<file path="src/rtl/reg_alu_sequencer.sv">
// Four-state sequencer: latch an instruction, read two registers, execute, write back.
// state | meaning: IDLE accept, READ capture operands, EXEC compute result, WRITE write back and pulse done.
module reg_alu_sequencer (
  input  logic        clk,
  input  logic        reset,
  input  logic        in_valid,
  output logic        in_ready,
  input  logic [2:0]  op,
  input  logic [4:0]  src1,
  input  logic [4:0]  src2,
  input  logic [4:0]  dst,
  output logic [4:0]  sr1,
  output logic [4:0]  sr2,
  input  logic [31:0] rdData1,
  input  logic [31:0] rdData2,
  output logic [4:0]  dr,
  output logic [31:0] wrData,
  output logic        write,
  output logic        done,
  output logic [15:0] ops_count
);

  typedef enum logic [1:0] {IDLE, READ, EXEC, WRITE} state_t;

  state_t      state, state_nxt;
  logic        accept;
  logic [2:0]  op_q;
  logic [31:0] a, b, result, alu_out;

  always_ff @(posedge clk) begin
    if (reset) state <= IDLE;
    else       state <= state_nxt;
  end

  always_comb begin
    state_nxt = state;
    in_ready  = 1'b0;
    accept    = 1'b0;
    write     = 1'b0;
    done      = 1'b0;
    case (state)
      IDLE: begin
        in_ready = ~reset;
        if (in_valid && !reset) begin
          accept    = 1'b1;
          state_nxt = READ;
        end
      end
      READ: state_nxt = EXEC;
      EXEC: state_nxt = WRITE;
      WRITE: begin
        write     = 1'b1;
        done      = 1'b1;
        state_nxt = IDLE;
      end
      default: state_nxt = IDLE;
    endcase
  end

  always_comb begin
    alu_out = '0;
    case (op_q)
      3'b000: alu_out = a + b;
      3'b001: alu_out = a - b;
      3'b010: alu_out = a & b;
      3'b011: alu_out = a | b;
      3'b100: alu_out = a ^ b;
      3'b101: alu_out = {31'b0, ($signed(a) < $signed(b))};
      3'b110: alu_out = a << b[4:0];
      3'b111: alu_out = a;
      default: alu_out = '0;
    endcase
  end

  // sr1/sr2 double as the latched sources so the bank sees them throughout READ.
  always_ff @(posedge clk) begin
    if (reset) begin
      op_q      <= '0;
      sr1       <= '0;
      sr2       <= '0;
      dr        <= '0;
      a         <= '0;
      b         <= '0;
      result    <= '0;
      ops_count <= '0;
    end else begin
      if (accept) begin
        op_q <= op;
        sr1  <= src1;
        sr2  <= src2;
        dr   <= dst;
      end
      if (state == READ) begin
        a <= rdData1;
        b <= rdData2;
      end
      if (state == EXEC)  result    <= alu_out;
      if (state == WRITE) ops_count <= ops_count + 16'd1;
    end
  end

  assign wrData = result;

endmodule
</file>
<file path="config.mk">
export PLATFORM = ihp-sg13g2
export DESIGN_NAME = reg_alu_sequencer
export DESIGN_NICKNAME = d
export VERILOG_FILES = /design/src/rtl/reg_alu_sequencer.sv
export SDC_FILE = /design/constraint.sdc
export NUM_CORES = 1
export LEC_CHECK = 0
export ABC_AREA = 1
export BUFFER_PORTS_ARGS = -buffer_cell sg13g2_buf_4
export CORE_MARGIN = 25
export CORE_UTILIZATION = 65
export DETAILED_ROUTE_END_ITERATION = 10
export GPL_ROUTABILITY_DRIVEN = 0
export PLACE_DENSITY = 0.95
export SLEW_MARGIN = 40
export SYNTH_ARGS = -nofsm -noshare
export SYNTH_HDL_FRONTEND = slang
export SYNTH_SLANG_ARGS = --single-unit
</file>
<file path="constraint.sdc">
create_clock -name clk -period 4 [get_ports clk]
set_input_delay 0.4 -clock clk [delete_from_list [all_inputs] [get_ports clk]]
set_output_delay 0.4 -clock clk [all_outputs]
set_load 0.05 [all_outputs]
</file>
<file path="ihp-sg13g2_excerpts/config.mk">
# Excerpt of ihp-sg13g2/config.mk
# A value set with ?= is a default, which the design's own settings replace.
export DONT_USE_CELLS += \
sg13g2_lgcp_1 \
sg13g2_sighold \
sg13g2_slgcp_1 \
sg13g2_dfrbp_2
export IO_PLACER_V ?= Metal2
export IO_PLACER_H ?= Metal3
export MIN_ROUTING_LAYER    ?= Metal2
export MAX_ROUTING_LAYER    ?= Metal5
</file>
<file path="ihp-sg13g2_excerpts/tech.lef">
# Excerpt of ihp-sg13g2/lef/sg13g2_tech.lef
LAYER Metal1
  TYPE ROUTING ;
  DIRECTION HORIZONTAL ;
  PITCH 0.42 ;
  WIDTH 0.16 ;
END Metal1
LAYER Metal2
  TYPE ROUTING ;
  DIRECTION VERTICAL ;
  PITCH 0.48 ;
  WIDTH 0.20 ;
END Metal2
LAYER Metal3
  TYPE ROUTING ;
  DIRECTION HORIZONTAL ;
  PITCH 0.42 ;
  WIDTH 0.20 ;
END Metal3
LAYER Metal4
  TYPE ROUTING ;
  DIRECTION VERTICAL ;
  PITCH 0.48 ;
  WIDTH 0.20 ;
END Metal4
LAYER Metal5
  TYPE ROUTING ;
  DIRECTION HORIZONTAL ;
  PITCH 0.42 ;
  WIDTH 0.20 ;
END Metal5
# Excerpt of ihp-sg13g2/lef/sg13g2_stdcell.lef
SITE CoreSite
  CLASS CORE ;
  SIZE 0.48 BY 3.78 ;
END CoreSite
</file>
<file path="ihp-sg13g2_excerpts/setRC.tcl">
# Excerpt of ihp-sg13g2/setRC.tcl
# Resistance in kohm and capacitance in pF, per um of wire. Final timing uses extracted values instead.
set_layer_rc -layer Metal2 -resistance 2.53519E-03 -capacitance 1.69121E-04
set_layer_rc -layer Metal3 -resistance 1.54329E-03 -capacitance 1.82832E-04
set_layer_rc -layer Metal4 -resistance 6.31424E-04 -capacitance 1.66454E-04
set_layer_rc -layer Metal5 -resistance 6.84051E-04 -capacitance 8.57431E-05
set_wire_rc -signal -resistance 2.07259E-03 -capacitance 1.73072E-04
set_wire_rc -clock -resistance 2.48603E-03 -capacitance 1.44812E-04
</file>
<file path="ihp-sg13g2_excerpts/cells.lib">
/* An excerpt, not the whole library; the values are those that the flow read. Cells: for some kinds
   of gate, the type with the most instances after synthesis of the first run. Some cells of the
   worst setup path after layout of the first run are included. Delay tables are given for some arcs
   of that path, cut to the rows and columns near its slews and loads. Other cells, attributes and
   tables are omitted. */
/* ihp-sg13g2/lib/sg13g2_stdcell_typ_1p20V_25C.lib */
library (sg13g2_stdcell_typ_1p20V_25C) {
  delay_model : table_lookup;
  capacitive_load_unit (1,pf);
  leakage_power_unit : "1pW";
  time_unit : "1ns";
  voltage_unit : "1V";
  nom_temperature : 25;
  nom_voltage : 1.2;
  operating_conditions (sg13g2_stdcell_typ_1p20V_25C) {
    process : 1;
    temperature : 25;
    voltage : 1.2;
  }
  lu_table_template (TIMING_DELAY_7x7ds1) {
    variable_1 : input_net_transition;
    variable_2 : total_output_net_capacitance;
  }
  cell (sg13g2_a21oi_1) {
    area : 9.072;
    cell_leakage_power : 114.477;
    pin (Y) {
      direction : "output";
      function : "!((A1*A2)+B1)";
      max_capacitance : 0.3;
    }
    pin (A1) {
      direction : "input";
      capacitance : 0.00301392;
    }
    pin (A2) {
      direction : "input";
      capacitance : 0.00304949;
    }
    pin (B1) {
      direction : "input";
      capacitance : 0.00287829;
    }
  }
  cell (sg13g2_buf_1) {
    area : 7.2576;
    pin (X) {
      direction : "output";
      function : "A";
      max_capacitance : 0.3;
      timing () {
        related_pin : "A";
        timing_sense : positive_unate;
        timing_type : combinational;
        cell_fall (TIMING_DELAY_7x7ds1) {
          index_1 ("0.0186, 0.0966, 0.174, 0.3294");
          index_2 ("0.0234, 0.039, 0.0648, 0.108");
          values ( \
            "0.107891, 0.142774, 0.200168, 0.296146", \
            "0.142136, 0.177085, 0.234525, 0.330515", \
            "0.163464, 0.198522, 0.256115, 0.352066", \
            "0.194589, 0.229552, 0.287209, 0.383192" \
          );
        }
      }
    }
    pin (A) {
      direction : "input";
      capacitance : 0.00226339;
    }
  }
  cell (sg13g2_dfrbpq_1) {
    area : 48.9888;
    pin (Q) {
      direction : "output";
      function : "IQ";
      max_capacitance : 0.3;
      timing () {
        related_pin : "CLK";
        timing_sense : non_unate;
        timing_type : rising_edge;
        cell_fall (TIMING_DELAY_7x7ds1) {
          index_1 ("0.0186, 0.0966");
          index_2 ("0.001, 0.0234");
          values ( \
            "0.154285, 0.209118", \
            "0.191894, 0.246853" \
          );
        }
      }
    }
    pin (CLK) {
      direction : "input";
      capacitance : 0.00276968;
    }
    pin (D) {
      direction : "input";
      capacitance : 0.00141962;
    }
    pin (RESET_B) {
      direction : "input";
      capacitance : 0.00508666;
    }
    ff (IQ,IQN) {
      clear : "RESET_B'";
      clocked_on : "CLK";
      next_state : "D";
    }
  }
  cell (sg13g2_inv_1) {
    area : 5.4432;
    cell_leakage_power : 63.0032;
    pin (Y) {
      direction : "output";
      function : "!(A)";
      max_capacitance : 0.3;
    }
    pin (A) {
      direction : "input";
      capacitance : 0.00286745;
    }
  }
  cell (sg13g2_inv_4) {
    area : 10.8864;
    pin (Y) {
      direction : "output";
      function : "!(A)";
      max_capacitance : 1.2;
      timing () {
        related_pin : "A";
        timing_sense : negative_unate;
        timing_type : combinational;
        cell_rise (TIMING_DELAY_7x7ds1) {
          index_1 ("0.0966, 0.174");
          index_2 ("0.001, 0.0936");
          values ( \
            "0.031066, 0.126824", \
            "0.0379709, 0.16034" \
          );
        }
      }
    }
    pin (A) {
      direction : "input";
      capacitance : 0.0112211;
    }
  }
  cell (sg13g2_nand2_1) {
    area : 7.2576;
    cell_leakage_power : 81.2456;
    pin (Y) {
      direction : "output";
      function : "!(A*B)";
      max_capacitance : 0.3;
      timing () {
        related_pin : "B";
        timing_sense : negative_unate;
        timing_type : combinational;
        cell_fall (TIMING_DELAY_7x7ds1) {
          index_1 ("0.0186, 0.0966");
          index_2 ("0.001, 0.0234");
          values ( \
            "0.0350609, 0.128175", \
            "0.0596944, 0.16506" \
          );
        }
      }
    }
    pin (A) {
      direction : "input";
      capacitance : 0.00288593;
    }
    pin (B) {
      direction : "input";
      capacitance : 0.00297812;
    }
  }
  cell (sg13g2_nand3_1) {
    area : 9.072;
    pin (Y) {
      direction : "output";
      function : "!(A*B*C)";
      max_capacitance : 0.3;
      timing () {
        related_pin : "A";
        timing_sense : negative_unate;
        timing_type : combinational;
        cell_rise (TIMING_DELAY_7x7ds1) {
          index_1 ("0.0186, 0.0966");
          index_2 ("0.001, 0.0234");
          values ( \
            "0.0256186, 0.0893872", \
            "0.0492942, 0.132368" \
          );
        }
      }
    }
    pin (A) {
      direction : "input";
      capacitance : 0.00287977;
    }
    pin (B) {
      direction : "input";
      capacitance : 0.00300949;
    }
    pin (C) {
      direction : "input";
      capacitance : 0.00297917;
    }
  }
  cell (sg13g2_nor2_1) {
    area : 7.2576;
    cell_leakage_power : 82.9235;
    pin (Y) {
      direction : "output";
      function : "!(A+B)";
      max_capacitance : 0.3;
      timing () {
        related_pin : "B";
        timing_sense : negative_unate;
        timing_type : combinational;
        cell_fall (TIMING_DELAY_7x7ds1) {
          index_1 ("0.0186, 0.0966");
          index_2 ("0.001, 0.0234");
          values ( \
            "0.0219387, 0.0737406", \
            "0.0431965, 0.119781" \
          );
        }
      }
    }
    pin (A) {
      direction : "input";
      capacitance : 0.00304068;
    }
    pin (B) {
      direction : "input";
      capacitance : 0.00291906;
    }
  }
  cell (sg13g2_o21ai_1) {
    area : 9.072;
    cell_leakage_power : 126.64;
    pin (Y) {
      direction : "output";
      function : "!((A1+A2)*B1)";
      max_capacitance : 0.3;
      timing () {
        related_pin : "A1";
        timing_sense : negative_unate;
        timing_type : combinational;
        cell_rise (TIMING_DELAY_7x7ds1) {
          index_1 ("0.0186, 0.0966");
          index_2 ("0.001, 0.0234");
          values ( \
            "0.0668415, 0.223627", \
            "0.0953483, 0.256032" \
          );
        }
      }
    }
    pin (A1) {
      direction : "input";
      capacitance : 0.00337155;
    }
    pin (A2) {
      direction : "input";
      capacitance : 0.0033406;
    }
    pin (B1) {
      direction : "input";
      capacitance : 0.00320963;
    }
  }
}
</file>
-- Word level (Yosys, flattened, before mapping)
Cells that the tools add are included.
- register bits: 132
- latch bits: 0
- bits in writable memories: 0
- ROM bits: 0
- bits of input ports: 85
- output and inout port bits: 66
- word-level logic and storage cells: 40
- memories: 0
- add/subtract/negate cells: 3
- $mul: 0
- divide/modulo/power cells: 0
- order comparisons: 1
- equality and inequality tests: 11
- shift operators: 1
- multiplexer cells: 7
- bitwise logic cells: 4
- reduce and logical (&&, ||, !) cells: 4
- operators by type and width (cell ; count):
    case mux 32 bit (8 select lines) ; 1
    adder 32 bit ; 1
    AND 32 bit ; 1
    < comparator 32 bit ; 1
    OR 32 bit ; 1
    << shifter 32 x 5 -> 32 bit ; 1
    subtractor 32 bit ; 1
    XOR 32 bit ; 1
    adder 16 x 1 -> 16 bit, second input constant ; 1
    == test 3 bit, second input constant ; 4
    case mux 2 bit (4 select lines) ; 1
    == test 3 x 2 -> 1 bit, second input constant ; 2
    == test 2 bit, second input constant ; 2
    2-to-1 mux 1 bit ; 4
    == test 3 x 1 -> 1 bit, second input constant ; 1
    logical NOT 3 bit ; 1
    == test 2 x 1 -> 1 bit, second input constant ; 1
    logical NOT 2 bit ; 1
    2-to-1 mux 2 bit ; 1
    inequality test 2 bit, second input constant ; 1
    logical AND 1 bit ; 1
    logical NOT 1 bit ; 1
    NOT 1 bit ; 1

-- Longest topological paths before layout
Gate-level depths: netlist of the first run.
- depth in word-level cells: 4
- mapped depth: 36
- depth with buffers taken out: 35

-- Least setup slack after synthesis of the first run
No wires, ideal clock.
- kind: reg2reg
- start point: reg state[1]
- end point: reg ops_count[15]
- library setup time: 125 ps
- data arrival time: 2140 ps
- required time: 3875 ps
- slack: 1735 ps
- cell stages (with the launch flop): 35
- buffers on the path: 0
- clock period less this slack: 2265 ps
- cells stage by stage: dfrbpq_1 > nand2_1 > inv_1 > nand2_1 > inv_1 > nand2_1 > inv_1 > nand2_1 > inv_1 > nand2_1 > inv_1 > nand2_1 > inv_1 > nand2_1 > inv_1 > nand2_1 > inv_1 > nand2_1 > inv_1 > nand2_1 > inv_1 > nand2_1 > inv_1 > nand2_1 > inv_1 > nand2_1 > inv_1 > nand2_1 > inv_1 > nand2_1 > inv_1 > nand2_1 > inv_1 > o21ai_1 > a21oi_1
- RTL lines (element ; RTL line ; RTL):
    start, declared ; 25 ; state_t state, state_nxt;
    start signal, assigned ; 32 ; else state <= state_nxt;
    end signal, assigned ; 98 ; if (state == WRITE) ops_count <= ops_count + 16'd1;
    end, declared ; 20 ; output logic [15:0] ops_count

-- Final worst setup path of the first run
- start point: reg b[1]
- end point: reg result[31] (netlist: wrData[31])
- longest elaborated chain between the ends: 2
- elaborated cells on any way between the ends: 4
- those cells by class: 2 x add/sub; 1 x shift; 1 x mux
- RTL lines (element ; RTL line ; RTL):
    start, declared ; 28 ; logic [31:0] a, b, result, alu_out;
    start signal, assigned ; 95 ; b <= rdData2;
    subtractor 32 bit, or another cell as far along ; 64 ; 3'b001: alu_out = a - b;
    case mux 32 bit (8 select lines) * ; 62 ; case (op_q)
    end signal, assigned ; 97 ; if (state == EXEC) result <= alu_out;
    end, declared ; 28 ;
Every way passes the cells marked *; elsewhere a longest branch is shown, timed or not.
A chain may end at the register's enable or synchronous reset.

-- Cells and area after synthesis of the first run, for the excerpt's cell types
- instances and area (cell ; count ; total area (sq um)):
    nand2_1 ; 269 ; 1952.3
    o21ai_1 ; 250 ; 2268.0
    a21oi_1 ; 216 ; 1959.6
    inv_1 ; 211 ; 1148.5
    nor2_1 ; 196 ; 1422.5
    dfrbpq_1 ; 132 ; 6466.5
    buf_1 ; 90 ; 653.2
    nand3_1 ; 61 ; 553.4
    inv_4 ; 1 ; 10.9
    types not in the excerpt (25) ; 258 ; 2916.2
    total ; 1684 ; 19351.0

-- Worst setup path after layout of the first run, arc by arc
Extracted parasitics: loads include the wires, and delays are computed at the effective capacitance, not at the whole load.
- kind: reg2reg
- clock arrival at the launching flip-flop: 0.3702 ns
- arc by arc (cell ; pins ; edge in and out ; input wire delay (ns) ; input slew (ns) ; fanout ; output load (pF) ; arc delay (ns) ; arrival at the output (ns)):
    dfrbpq_1 ; CLK->Q ; rise->fall ; 0.0000 ; 0.0263 ; 3 ; 0.0108 ; 0.1820 ; 0.5521
    buf_1 ; A->X ; fall->fall ; 0.0001 ; 0.0416 ; 7 ; 0.0340 ; 0.1415 ; 0.6937
    buf_1 ; A->X ; fall->fall ; 0.0003 ; 0.1108 ; 8 ; 0.0410 ; 0.1854 ; 0.8794
    inv_4 ; A->Y ; fall->rise ; 0.0002 ; 0.1321 ; 6 ; 0.0236 ; 0.0605 ; 0.9401
    nor2_1 ; B->Y ; rise->fall ; 0.0003 ; 0.0484 ; 1 ; 0.0042 ; 0.0387 ; 0.9790
    o21ai_1 ; A1->Y ; fall->rise ; 0.0000 ; 0.0452 ; 2 ; 0.0135 ; 0.1649 ; 1.1439
    nand2_2 ; A->Y ; rise->fall ; 0.0002 ; 0.1653 ; 2 ; 0.0103 ; 0.0880 ; 1.2322
    nand2_2 ; A->Y ; fall->rise ; 0.0001 ; 0.0642 ; 3 ; 0.0121 ; 0.0508 ; 1.2830
    nand3_1 ; A->Y ; rise->fall ; 0.0001 ; 0.0514 ; 1 ; 0.0068 ; 0.0914 ; 1.3745
    nand2_2 ; A->Y ; fall->rise ; 0.0000 ; 0.0818 ; 3 ; 0.0111 ; 0.0544 ; 1.4289
    nand2_1 ; A->Y ; rise->fall ; 0.0000 ; 0.0428 ; 2 ; 0.0068 ; 0.0631 ; 1.4920
    nand2_1 ; A->Y ; fall->rise ; 0.0000 ; 0.0526 ; 2 ; 0.0117 ; 0.0670 ; 1.5590
    [... 13 more ...] ; n/a ; n/a ; n/a ; n/a ; n/a ; n/a ; n/a ; n/a
    nand2_2 ; A->Y ; fall->rise ; 0.0000 ; 0.0519 ; 4 ; 0.0182 ; 0.0570 ; 2.4882
    nand2_1 ; A->Y ; rise->fall ; 0.0002 ; 0.0605 ; 1 ; 0.0083 ; 0.0760 ; 2.5645
    nand2_2 ; A->Y ; fall->rise ; 0.0001 ; 0.0706 ; 3 ; 0.0125 ; 0.0534 ; 2.6180
    nand2_1 ; A->Y ; rise->fall ; 0.0000 ; 0.0531 ; 1 ; 0.0087 ; 0.0753 ; 2.6934
    nand2_2 ; A->Y ; fall->rise ; 0.0001 ; 0.0643 ; 3 ; 0.0133 ; 0.0529 ; 2.7464
    nand2_1 ; A->Y ; rise->fall ; 0.0001 ; 0.0552 ; 2 ; 0.0078 ; 0.0719 ; 2.8184
    nand3_1 ; A->Y ; fall->rise ; 0.0001 ; 0.0616 ; 2 ; 0.0109 ; 0.0714 ; 2.8900
    nand2_1 ; B->Y ; rise->fall ; 0.0002 ; 0.0699 ; 1 ; 0.0039 ; 0.0644 ; 2.9545
    nand2_1 ; A->Y ; fall->rise ; 0.0000 ; 0.0388 ; 1 ; 0.0043 ; 0.0385 ; 2.9931
    nand2_1 ; A->Y ; rise->fall ; 0.0000 ; 0.0644 ; 1 ; 0.0094 ; 0.0827 ; 3.0758
    nor2_1 ; B->Y ; fall->rise ; 0.0001 ; 0.0696 ; 1 ; 0.0092 ; 0.1021 ; 3.1780
    nor2b_1 ; A->Y ; rise->fall ; 0.0002 ; 0.0980 ; 1 ; 0.0017 ; 0.0457 ; 3.2239
- data arrival time: 3.2239 ns
- required time: 4.2574 ns
- slack: 1.0335 ns

==> flow_summary_export.csv, run 1 <==
group,metric,value,unit
floorplan,dieArea,49500,um^2
synth,synth_area,19400,um^2
clock_network,clkLatencyLatePin,0.38,ns
sta,finalSetupTns,0,ns
worst_setup_path,ff2ff_setup_slack,1.03,ns
detailed_routing,drt_iter0_markers,1243,
global_routing,track_usage,13.9,%
sta,relSlewSlack,66.2,%
floorplan,rows,45,
clock_network,cts_hold_buf,0,
floorplan,start_util,66.2,%
clock_network,cts_tree,"built",
pwr,ir_drop,13.0,mV
worst_setup_path,required,4.26,ns
placement,dp_hpwl,40.9,mm
global_routing,grt_start_max_net_pins,17,
synth,synthTopCellsByCount,"nand2_1 (269), o21ai_1 (250), a21oi_1 (216), inv_1 (211), nor2_1 (196)",
worst_setup_path,crit_type,"flip-flop to flip-flop",
worst_setup_path,r2r_end,"wrData[31]",
detailed_routing,drc_errors,0,
clock_network,clk_pin_slew,0.03,ns
sta,layout_min_cycle_time,2.97,ns
worst_setup_path,end_kind,"flip-flop",
clock_network,htree_num_levels,5,
global_routing,grt_pass1_wl,80.4,mm
finish,fillers,1235,
global_routing,grt_pass1_vias,12100,
sta,finalMaxSlewViolations,0,
synth,synth_cell_types,34,
placement,placed_area,22500,um^2
detailed_routing,wl_metal4,5.81,mm
worst_setup_path,reg2regPathDepth,36,
synth,yosys.area.top_type_share,33.4,%
hold_path,min_path_type,"input pin to flip-flop",
finish,fin_util,82.3,%
worst_setup_path,cp_max_fo,8,
synth,synth.yosys.seq_area_share,33.4,%
pwr,p_per_area,192,nW/um^2
detailed_routing,metal2Wirelength,24.7,mm
finish,layout.nets,2123,
worst_setup_path,cp.arrival,3.22,ns
synth,ys_ff_latch,132,
synth,synth_area_per_cell,11.5,um^2
sta,finalSetupViolations,0,
synth,synthCells,1684,
sta,fmax,0.337,GHz
sta,skew,0.0116,ns
clock_network,root_buffer,"buf_8",
sta,period_share,74.2,%
sta,worst_slew_pin_slew,0.848,ns
flow_run,cap_violations,0,
floorplan,io_pins,151,
detailed_routing,wire_per_inst,25.6,um
detailed_routing,wl,52.1,mm
detailed_routing,vias_per_cell,6.35,
worst_setup_path,start_kind,"flip-flop",
clock_network,cts.sinks,132,
synth,synth.most_common_cell,"nand2_1",
detailed_routing,vias,13000,
floorplan,coreArea,29200,um^2
worst_setup_path,critical_path.startpoint,"b[1]",
synth,yosys_warnings,1,
clock_network,cts_setup_buffers,0,
floorplan,taps,0,
clock_network,cts.path.max_buffers,3,
worst_setup_path,crit_path_end,"wrData[31]",
worst_setup_path,cp_common_cell,"nand2_1",
clock_network,cts_buffers,49,
pwr,p_leak,497,nW
detailed_routing,ant_nets,0,
floorplan,die_y,223,um
synth,synth_ff_type,"dfrbpq_1",
finish,stdcell_area,24100,um^2
synth,synthTopCellsByArea,"dfrbpq_1 (33%), o21ai_1 (12%), a21oi_1 (10%)",
placement,portBuffers,150,
finish,area_delta_synth_final,24.4,%
status,status,"finished with violations",
status,violations,"max-fanout violations",
finish,drive_gt1_share,12.5,%
synth,synth_top_area_cell,"dfrbpq_1",
finish,antenna_cells,0,
sta,rsz0062_at_grt,"false",
worst_setup_path,slowest_stage,"buf_1",
worst_setup_path,reg2reg_from,"b[1]",
sta,hold_viol_final,0,
global_routing,overflow,0,
clock_network,cts-resized-gates,0,
detailed_routing,wl_metal3,21.4,mm
floorplan,die-width,223,um
worst_setup_path,max_stage_delay,0.19,ns
global_routing,antenna_found_initial,0,
detailed_routing,dr.pass1.iters,5,
sta,drv_fanout,1,
[logic make-up after synthesis]
kind of cell    Yosys count  synth area share [%]
compound gates          533                  26.1
xor+xnor                 12                 0.900
buf+inv                 312                  10.4
flops                   132                  33.4
mux                       3                 0.281
other cells               1                0.0375
simple gates            691                  28.9
[worst min path at each step]
stage | startpoint | end | slack [ns] | depth (start not counted)
2_1_floorplan | b[11] | b[11] | 0.30 | 2
3_5_place_dp | dr[0] | dr[0] | 0.28 | 2
4_1_cts | rdData2[22] | b[22] | 0.18 | 3
6_report | reset | wrData[9] | 0.19 | 2
5_1_grt | reset | wrData[9] | 0.15 | 2
3_3_place_gp | dr[4] | dr[4] | 0.28 | 2
[state kept, by name, indices dropped and copies added (netlist names)]
register,flops
state,2
a,32
ops_count,16
sr1,5
b,32
op_q,3
sr2,5
dr,5
wrData,32
[per-stage QoR]
step | std cells | setup WS [ns] | power, mW | hold slack (ns)
2_1_floorplan | 1815 | 1.73 | 2.61 | 0.300
3_3_place_gp | 1987 | 1.32 | 2.86 | 0.278
3_5_place_dp | 1987 | 1.23 | 2.89 | 0.282
4_1_cts | 2040 | 1.17 | 4.59 | 0.175
5_1_grt | 2040 | 0.780 | 4.78 | 0.148
6_report | 2040 | 1.03 | 4.61 | 0.192
[critical path: cells and delay by family, from the launching register on]
| family | cells | cell delay, ns |
|---|---|---|
| AND/OR/NAND/NOR | 32 | 2.11 |
| buffers and inverters | 3 | 0.39 |
| AO/OA/AOI/OAI | 1 | 0.16 |
| flip-flops | 1 | 0.18 |
[cell usage in the layout, fill, tap and decap left out, drive strengths merged, types with 4 or more instances in the layout]
cell type,Yosys,layout
xnor2,10,10
a22oi,36,36
nor4,13,13
nand3b,4,4
nand3,61,61
and2,9,9
nor2,198,198
nand2,316,316
nor2b,16,16
a21o,5,5
dfrbpq,132,132
a21oi,218,218
nand4,12,12
tiehi,1,132
nor3,31,31
nand2b,29,29
inv,215,219
buf,97,318
o21ai,250,250
a221oi,24,24
[layer usage]
layer	GRT usage (%)	vias up	share of wire (%)
Metal1	-	6263	-
Metal3	20.6	931	41
Metal5	0	-	0.39
Metal2	35.4	5735	47
Metal4	1.61	34	11
[where the power goes]
part           total, mW  internal, mW  switching (mW)
logic              0.955         0.314           0.640
registers           1.97          1.91          0.0604
clock network       1.69          1.19           0.500
total               4.61          3.41            1.20
[cell type report]
class / instances / area [um^2] / area share (%)
Clock buffer: 49 / 1500 / 6.25
Sequential cell: 132 / 6470 / 26.9
Inverter: 215 / 1200 / 5.00
Timing Repair Buffer: 269 / 3040 / 12.6
Tie cell: 132 / 958 / 3.98
Clock inverter: 4 / 21.8 / 0.0905
Multi-Input combinational cell: 1239 / 10900 / 45.2
Note: power is estimated with default switching activity, not from simulation.
==> run 2: changes to the inputs <==
Settings changed: CORE_UTILIZATION 65 to 60, PLACE_DENSITY 0.95 to 0.94.
Clock period 4 ns to 3.1 ns, I/O delays scaled along.
==> run 2 against run 1 <==
Effect of this change: the flow still finishes with violations (max-fanout violations); register-to-register slack worse by 0.78 ns; via count up 0.32%; global-route usage shrank 0.96 points; cell count increased by 0.39%; non-clock buffer count increased by 8; core utilization shrank 6.5 points; first-iteration DRC count is 6.6% higher; largest power group unchanged.
==> flow_summary_export.csv, run 2 (same netlist as run 1, synthesis figures left out) <==
group,metric,value,unit
clock_network,cts_tree,"built",
floorplan,die-width,230,um
placement,dp_hpwl,41.6,mm
detailed_routing,vias,13000,
clock_network,root_buffer,"buf_8",
finish,drive_gt1_share,12.5,%
worst_setup_path,ff2ff_setup_slack,0.26,ns
clock_network,cts.path.max_buffers,3,
finish,final_common_cell,"nand2_1",
sta,fmax,0.352,GHz
detailed_routing,wl_metal4,5.71,mm
floorplan,start_util,60.8,%
finish,layout.cells.non_filler,2048,
sta,relSlewSlack,75.2,%
sta,finalSetupViolations,0,
clock_network,cts-resized-gates,0,
worst_setup_path,reg2reg_from,"b[1]",
worst_setup_path,cp_common_cell,"nand2_1",
pwr,p_leak,645,nW
clock_network,clkLatencyLatePin,0.37,ns
clock_network,cts_hold_buf,0,
worst_setup_path,crit_type,"flip-flop to flip-flop",
floorplan,taps,0,
hold_path,min_path_type,"input pin to flip-flop",
worst_setup_path,start_kind,"flip-flop",
clock_network,cts.sinks,132,
worst_setup_path,cp.arrival,3.09,ns
global_routing,grt_pass1_wl,80.3,mm
detailed_routing,dr.pass1.iters,5,
floorplan,rows,47,
clock_network,htree_num_levels,5,
sta,rsz0062_at_grt,"false",
finish,area_delta_synth_final,24.7,%
global_routing,track_usage,13.0,%
sta,finalSetupTns,0,ns
sta,hold_viol_final,0,
finish,final_cell_mix,"nand2_1 (269), o21ai_1 (250), a21oi_1 (216)",
detailed_routing,wire_per_inst,25.4,um
sta,worst_slew_pin_slew,0.623,ns
worst_setup_path,critical_path.startpoint,"b[1]",
placement,dp.cells,1995,
floorplan,coreArea,31800,um^2
detailed_routing,vias_per_cell,6.35,
finish,antenna_cells,0,
floorplan,dieArea,52700,um^2
global_routing,grt_start_max_net_pins,17,
worst_setup_path,end_kind,"flip-flop",
detailed_routing,metal2Wirelength,24.7,mm
worst_setup_path,required,3.35,ns
global_routing,overflow,0,
pwr,power.total,5.95,mW
hold_path,hold_start,"reset",
clock_network,clk_pin_slew,0.03,ns
detailed_routing,drc_errors,0,
global_routing,metal3_usage,19.3,%
clock_network,cts_buffers,49,
flow_run,cap_violations,0,
placement,pre_cts_ws,0.414,ns
global_routing,antenna_found_initial,0,
worst_setup_path,max_stage_delay,0.21,ns
global_routing,top_usage_layer,"Metal2",
sta,period_share,91.7,%
placement,portBuffers,150,
sta,layout_min_cycle_time,2.84,ns
status,status,"finished with violations",
status,violations,"max-fanout violations",
sta,drv_fanout,1,
sta,fin_ws,0.258,ns
global_routing,gr-usage-metal4,1.11,%
worst_setup_path,cp_max_fo,7,
detailed_routing,drt_iter0_markers,1325,
detailed_routing,ant_nets,0,
sta,finalMaxSlewViolations,0,
sta,skew,0.00825,ns
floorplan,die_y,230,um
global_routing,grtUsagemetal2,33.1,%
pwr,ir_drop,11.7,mV
pwr,p_per_area,247,nW/um^2
detailed_routing,wl_metal3,21.2,mm
clock_network,cts_setup_buffers,0,
floorplan,io_pins,151,
global_routing,grt_pass1_vias,12100,
detailed_routing,wl,51.9,mm
worst_setup_path,slowest_stage,"dfrbpq_1",
finish,layout.nets,2131,
-- run 2: cell count changes in the layout (fill, tap and decap cells not counted), sizes merged --
cell,delta
buf,+8
-- run 2: worst paths after layout --
check | cells past startpoint | end
min reg2reg | 2 | sr2[3]
max reg2reg | 32 | wrData[28]
min | 2 | wrData[19]
max | 32 | wrData[28]
-- run 2: final cells by class --
type                            count  area [um^2]
Multi-Input combinational cell   1239        10900
Fill cell                        1470         7680
Sequential cell                   132         6470
Timing Repair Buffer              277         3100
Clock buffer                       49         1500
Inverter                          215         1200
Tie cell                          132          958
Clock inverter                      4         21.8
-- run 2: metal layers --
metal	vias up	share of wire, %
Metal3	902	41
Metal4	43	11
Metal2	5780	48
Metal1	6279	-
Metal5	-	0.71
-- run 2: power breakdown --
part,switching [mW],internal (mW)
Combinational,0.822,0.407
Sequential,0.0757,2.46
Clock,0.648,1.53
-- run 2: per-stage QoR --
stage | hold slack, ns | cell area, um^2 | util [%]
after floorplan | 0.300 | 20300 | -
final | 0.111 | 24100 | 75.8
after CTS | 0.0848 | 24100 | 75.8
after global routing | 0.0664 | 24100 | 75.8
after detailed placement | 0.285 | 22600 | 71.1
after global placement | 0.278 | 22600 | 71.1
-- run 2: critical path: cells and delay by family (launching register included) --
family          cells  cell delay [ns]
simple gates       28             2.06
compound gates      2             0.25
flops               1             0.21
buf+inv             2             0.20
==> run 3: changes to the inputs <==
Settings changed: CORE_UTILIZATION 60 to 55, PLACE_DENSITY 0.94 to 0.88.
==> run 3 against run 2 <==
Effect of this change: the run still ends with max-fanout violations unresolved; die area increased by 7.1%; clock power about the same; via count decreased by 1.7%; hold slack got worse by 0.010 ns; non-clock buffer count decreased by 6; sequential power about the same; global-route usage decreased by 0.90 points; cell area decreased by 0.17%; total power decreased by 0.11%; critical endpoint is now wrData[31]; largest power group unchanged.
==> flow_summary_export.csv, run 3 (same netlist as run 1, synthesis figures left out) <==
group,metric,value,unit
status,violations,"max-fanout violations",
worst_setup_path,cp_max_fo,8,
worst_setup_path,max_stage_delay,0.31,ns
worst_setup_path,cp.arrival,3.06,ns
sta,rsz0062_at_grt,"false",
detailed_routing,vias_per_cell,6.26,
pwr,ir_drop,11.5,mV
floorplan,die-width,238,um
sta,fin_ws,0.299,ns
clock_network,clkLatencyLatePin,0.38,ns
detailed_routing,metal2Wirelength,25.1,mm
clock_network,cts-resized-gates,0,
detailed_routing,wl_metal3,21.7,mm
clock_network,cts_tree,"built",
floorplan,rows,49,
pwr,sw_frac_of_total,25.9,%
clock_network,clk_pin_slew,0.03,ns
pwr,p_per_area,247,nW/um^2
floorplan,io_pins,151,
sta,drv_fanout,1,
pwr,clkPwrFrac,36.6,%
hold_path,min_path_type,"input pin to flip-flop",
global_routing,grt_pass1_vias,12100,
global_routing,grt_start_max_net_pins,17,
sta,worst_slew_pin_slew,0.908,ns
floorplan,dieArea,56400,um^2
clock_network,cts.path.max_buffers,3,
worst_setup_path,start_kind,"flip-flop",
worst_setup_path,slowest_stage,"dfrbpq_1",
sta,hold_viol_final,0,
floorplan,die_y,238,um
finish,layout.nets,2125,
sta,finalSetupViolations,0,
placement,pre_cts_ws,0.462,ns
pwr,comb_power_share,20.7,%
floorplan,start_util,56.0,%
placement,portBuffers,150,
floorplan,coreArea,34600,um^2
detailed_routing,wl_metal4,5.07,mm
global_routing,antenna_found_initial,0,
clock_network,root_buffer,"buf_8",
sta,skew,0.0168,ns
clock_network,htree_num_levels,5,
placement,dp_hpwl,41.6,mm
finish,area_delta_synth_final,24.5,%
finish,drive_gt1_share,12.6,%
detailed_routing,dr.pass1.iters,5,
finish,antenna_cells,0,
status,status,"finished with violations",
global_routing,grt_pass1_wl,79.9,mm
floorplan,taps,0,
global_routing,track_usage,12.1,%
pwr,internal_power,4.40,mW
worst_setup_path,end_kind,"flip-flop",
pwr,p_leak,802,nW
detailed_routing,vias,12800,
flow_run,cap_violations,0,
clock_network,cts.sinks,132,
finish,final_common_cell,"nand2_1",
sta,layout_min_cycle_time,2.80,ns
clock_network,cts_setup_buffers,0,
sta,finalMaxSlewViolations,0,
global_routing,overflow,0,
worst_setup_path,crit_type,"flip-flop to flip-flop",
detailed_routing,wl,52.0,mm
finish,fillers,1791,
sta,period_share,90.3,%
sta,finalSetupTns,0,ns
worst_setup_path,ff2ff_setup_slack,0.30,ns
detailed_routing,wire_per_inst,25.5,um
sta,fmax,0.357,GHz
worst_setup_path,required,3.36,ns
detailed_routing,ant_nets,0,
finish,final_cell_mix,"nand2_1 (269), o21ai_1 (250), a21oi_1 (216)",
clock_network,cts_hold_buf,0,
detailed_routing,drc_errors,0,
pwr,seq_power_share,42.7,%
detailed_routing,drt_iter0_markers,1203,
pwr,p_switching,1.54,mW
sta,relSlewSlack,63.8,%
worst_setup_path,cp_common_cell,"nand2_1",
clock_network,cts_buffers,49,
run 3: layer usage:
metal   track usage (%)  vias up  share of wire, %
Metal5                0        -              0.47
Metal4             1.29       33               9.7
Metal3             18.3      791                42
Metal2             30.2     5692                48
Metal1                -     6266                 -
run 3: worst paths after layout:
check	start	to	depth (start not counted)
setup / recovery	b[2]	wrData[31]	33
setup reg to reg	b[2]	wrData[31]	33
hold / removal	reset	wrData[19]	2
hold reg to reg	dr[3]	dr[3]	2
run 3: power by group through the flow:
stage	clock network, mW	logic, mW	registers, mW
3_5_place_dp	0	1.18	2.55
6_report	2.17	1.23	2.54
5_1_grt	2.28	1.34	2.55
3_3_place_gp	0	1.15	2.55
4_1_cts	2.19	1.20	2.54
2_1_floorplan	0	0.769	2.59
run 3: metrics by stage:
stage / hold slack [ns] / instances / utilization, % / instance area (um^2) / total power, mW
6_report: 0.101 / 2042 / 69.6 / 24100 / 5.94
5_1_grt: 0.0644 / 2042 / 69.6 / 24100 / 6.17
4_1_cts: 0.0820 / 2042 / 69.6 / 24100 / 5.93
3_5_place_dp: 0.281 / 1989 / 65.2 / 22600 / 3.74
3_3_place_gp: 0.278 / 1989 / 65.2 / 22600 / 3.70
2_1_floorplan: 0.300 / 1815 / - / 20300 / 3.36
run 3: final cells by class:
| class | instances | area (um^2) | share of cell area, % |
|---|---|---|---|
| repair buffers | 271 | 3060 | 12.7 |
| tie cells | 132 | 958 | 3.98 |
| clock buffers | 49 | 1500 | 6.24 |
| flip-flops and latches | 132 | 6470 | 26.8 |
| multi-input cells | 1239 | 10900 | 45.1 |
| inverters | 215 | 1200 | 4.99 |
| clock inverters | 4 | 21.8 | 0.0904 |
run 3: critical path, delay by kind of cell (launching register included):
family,cells,cell delay (ns)
and+or+nand+nor,33,2.37
DFF,1,0.31
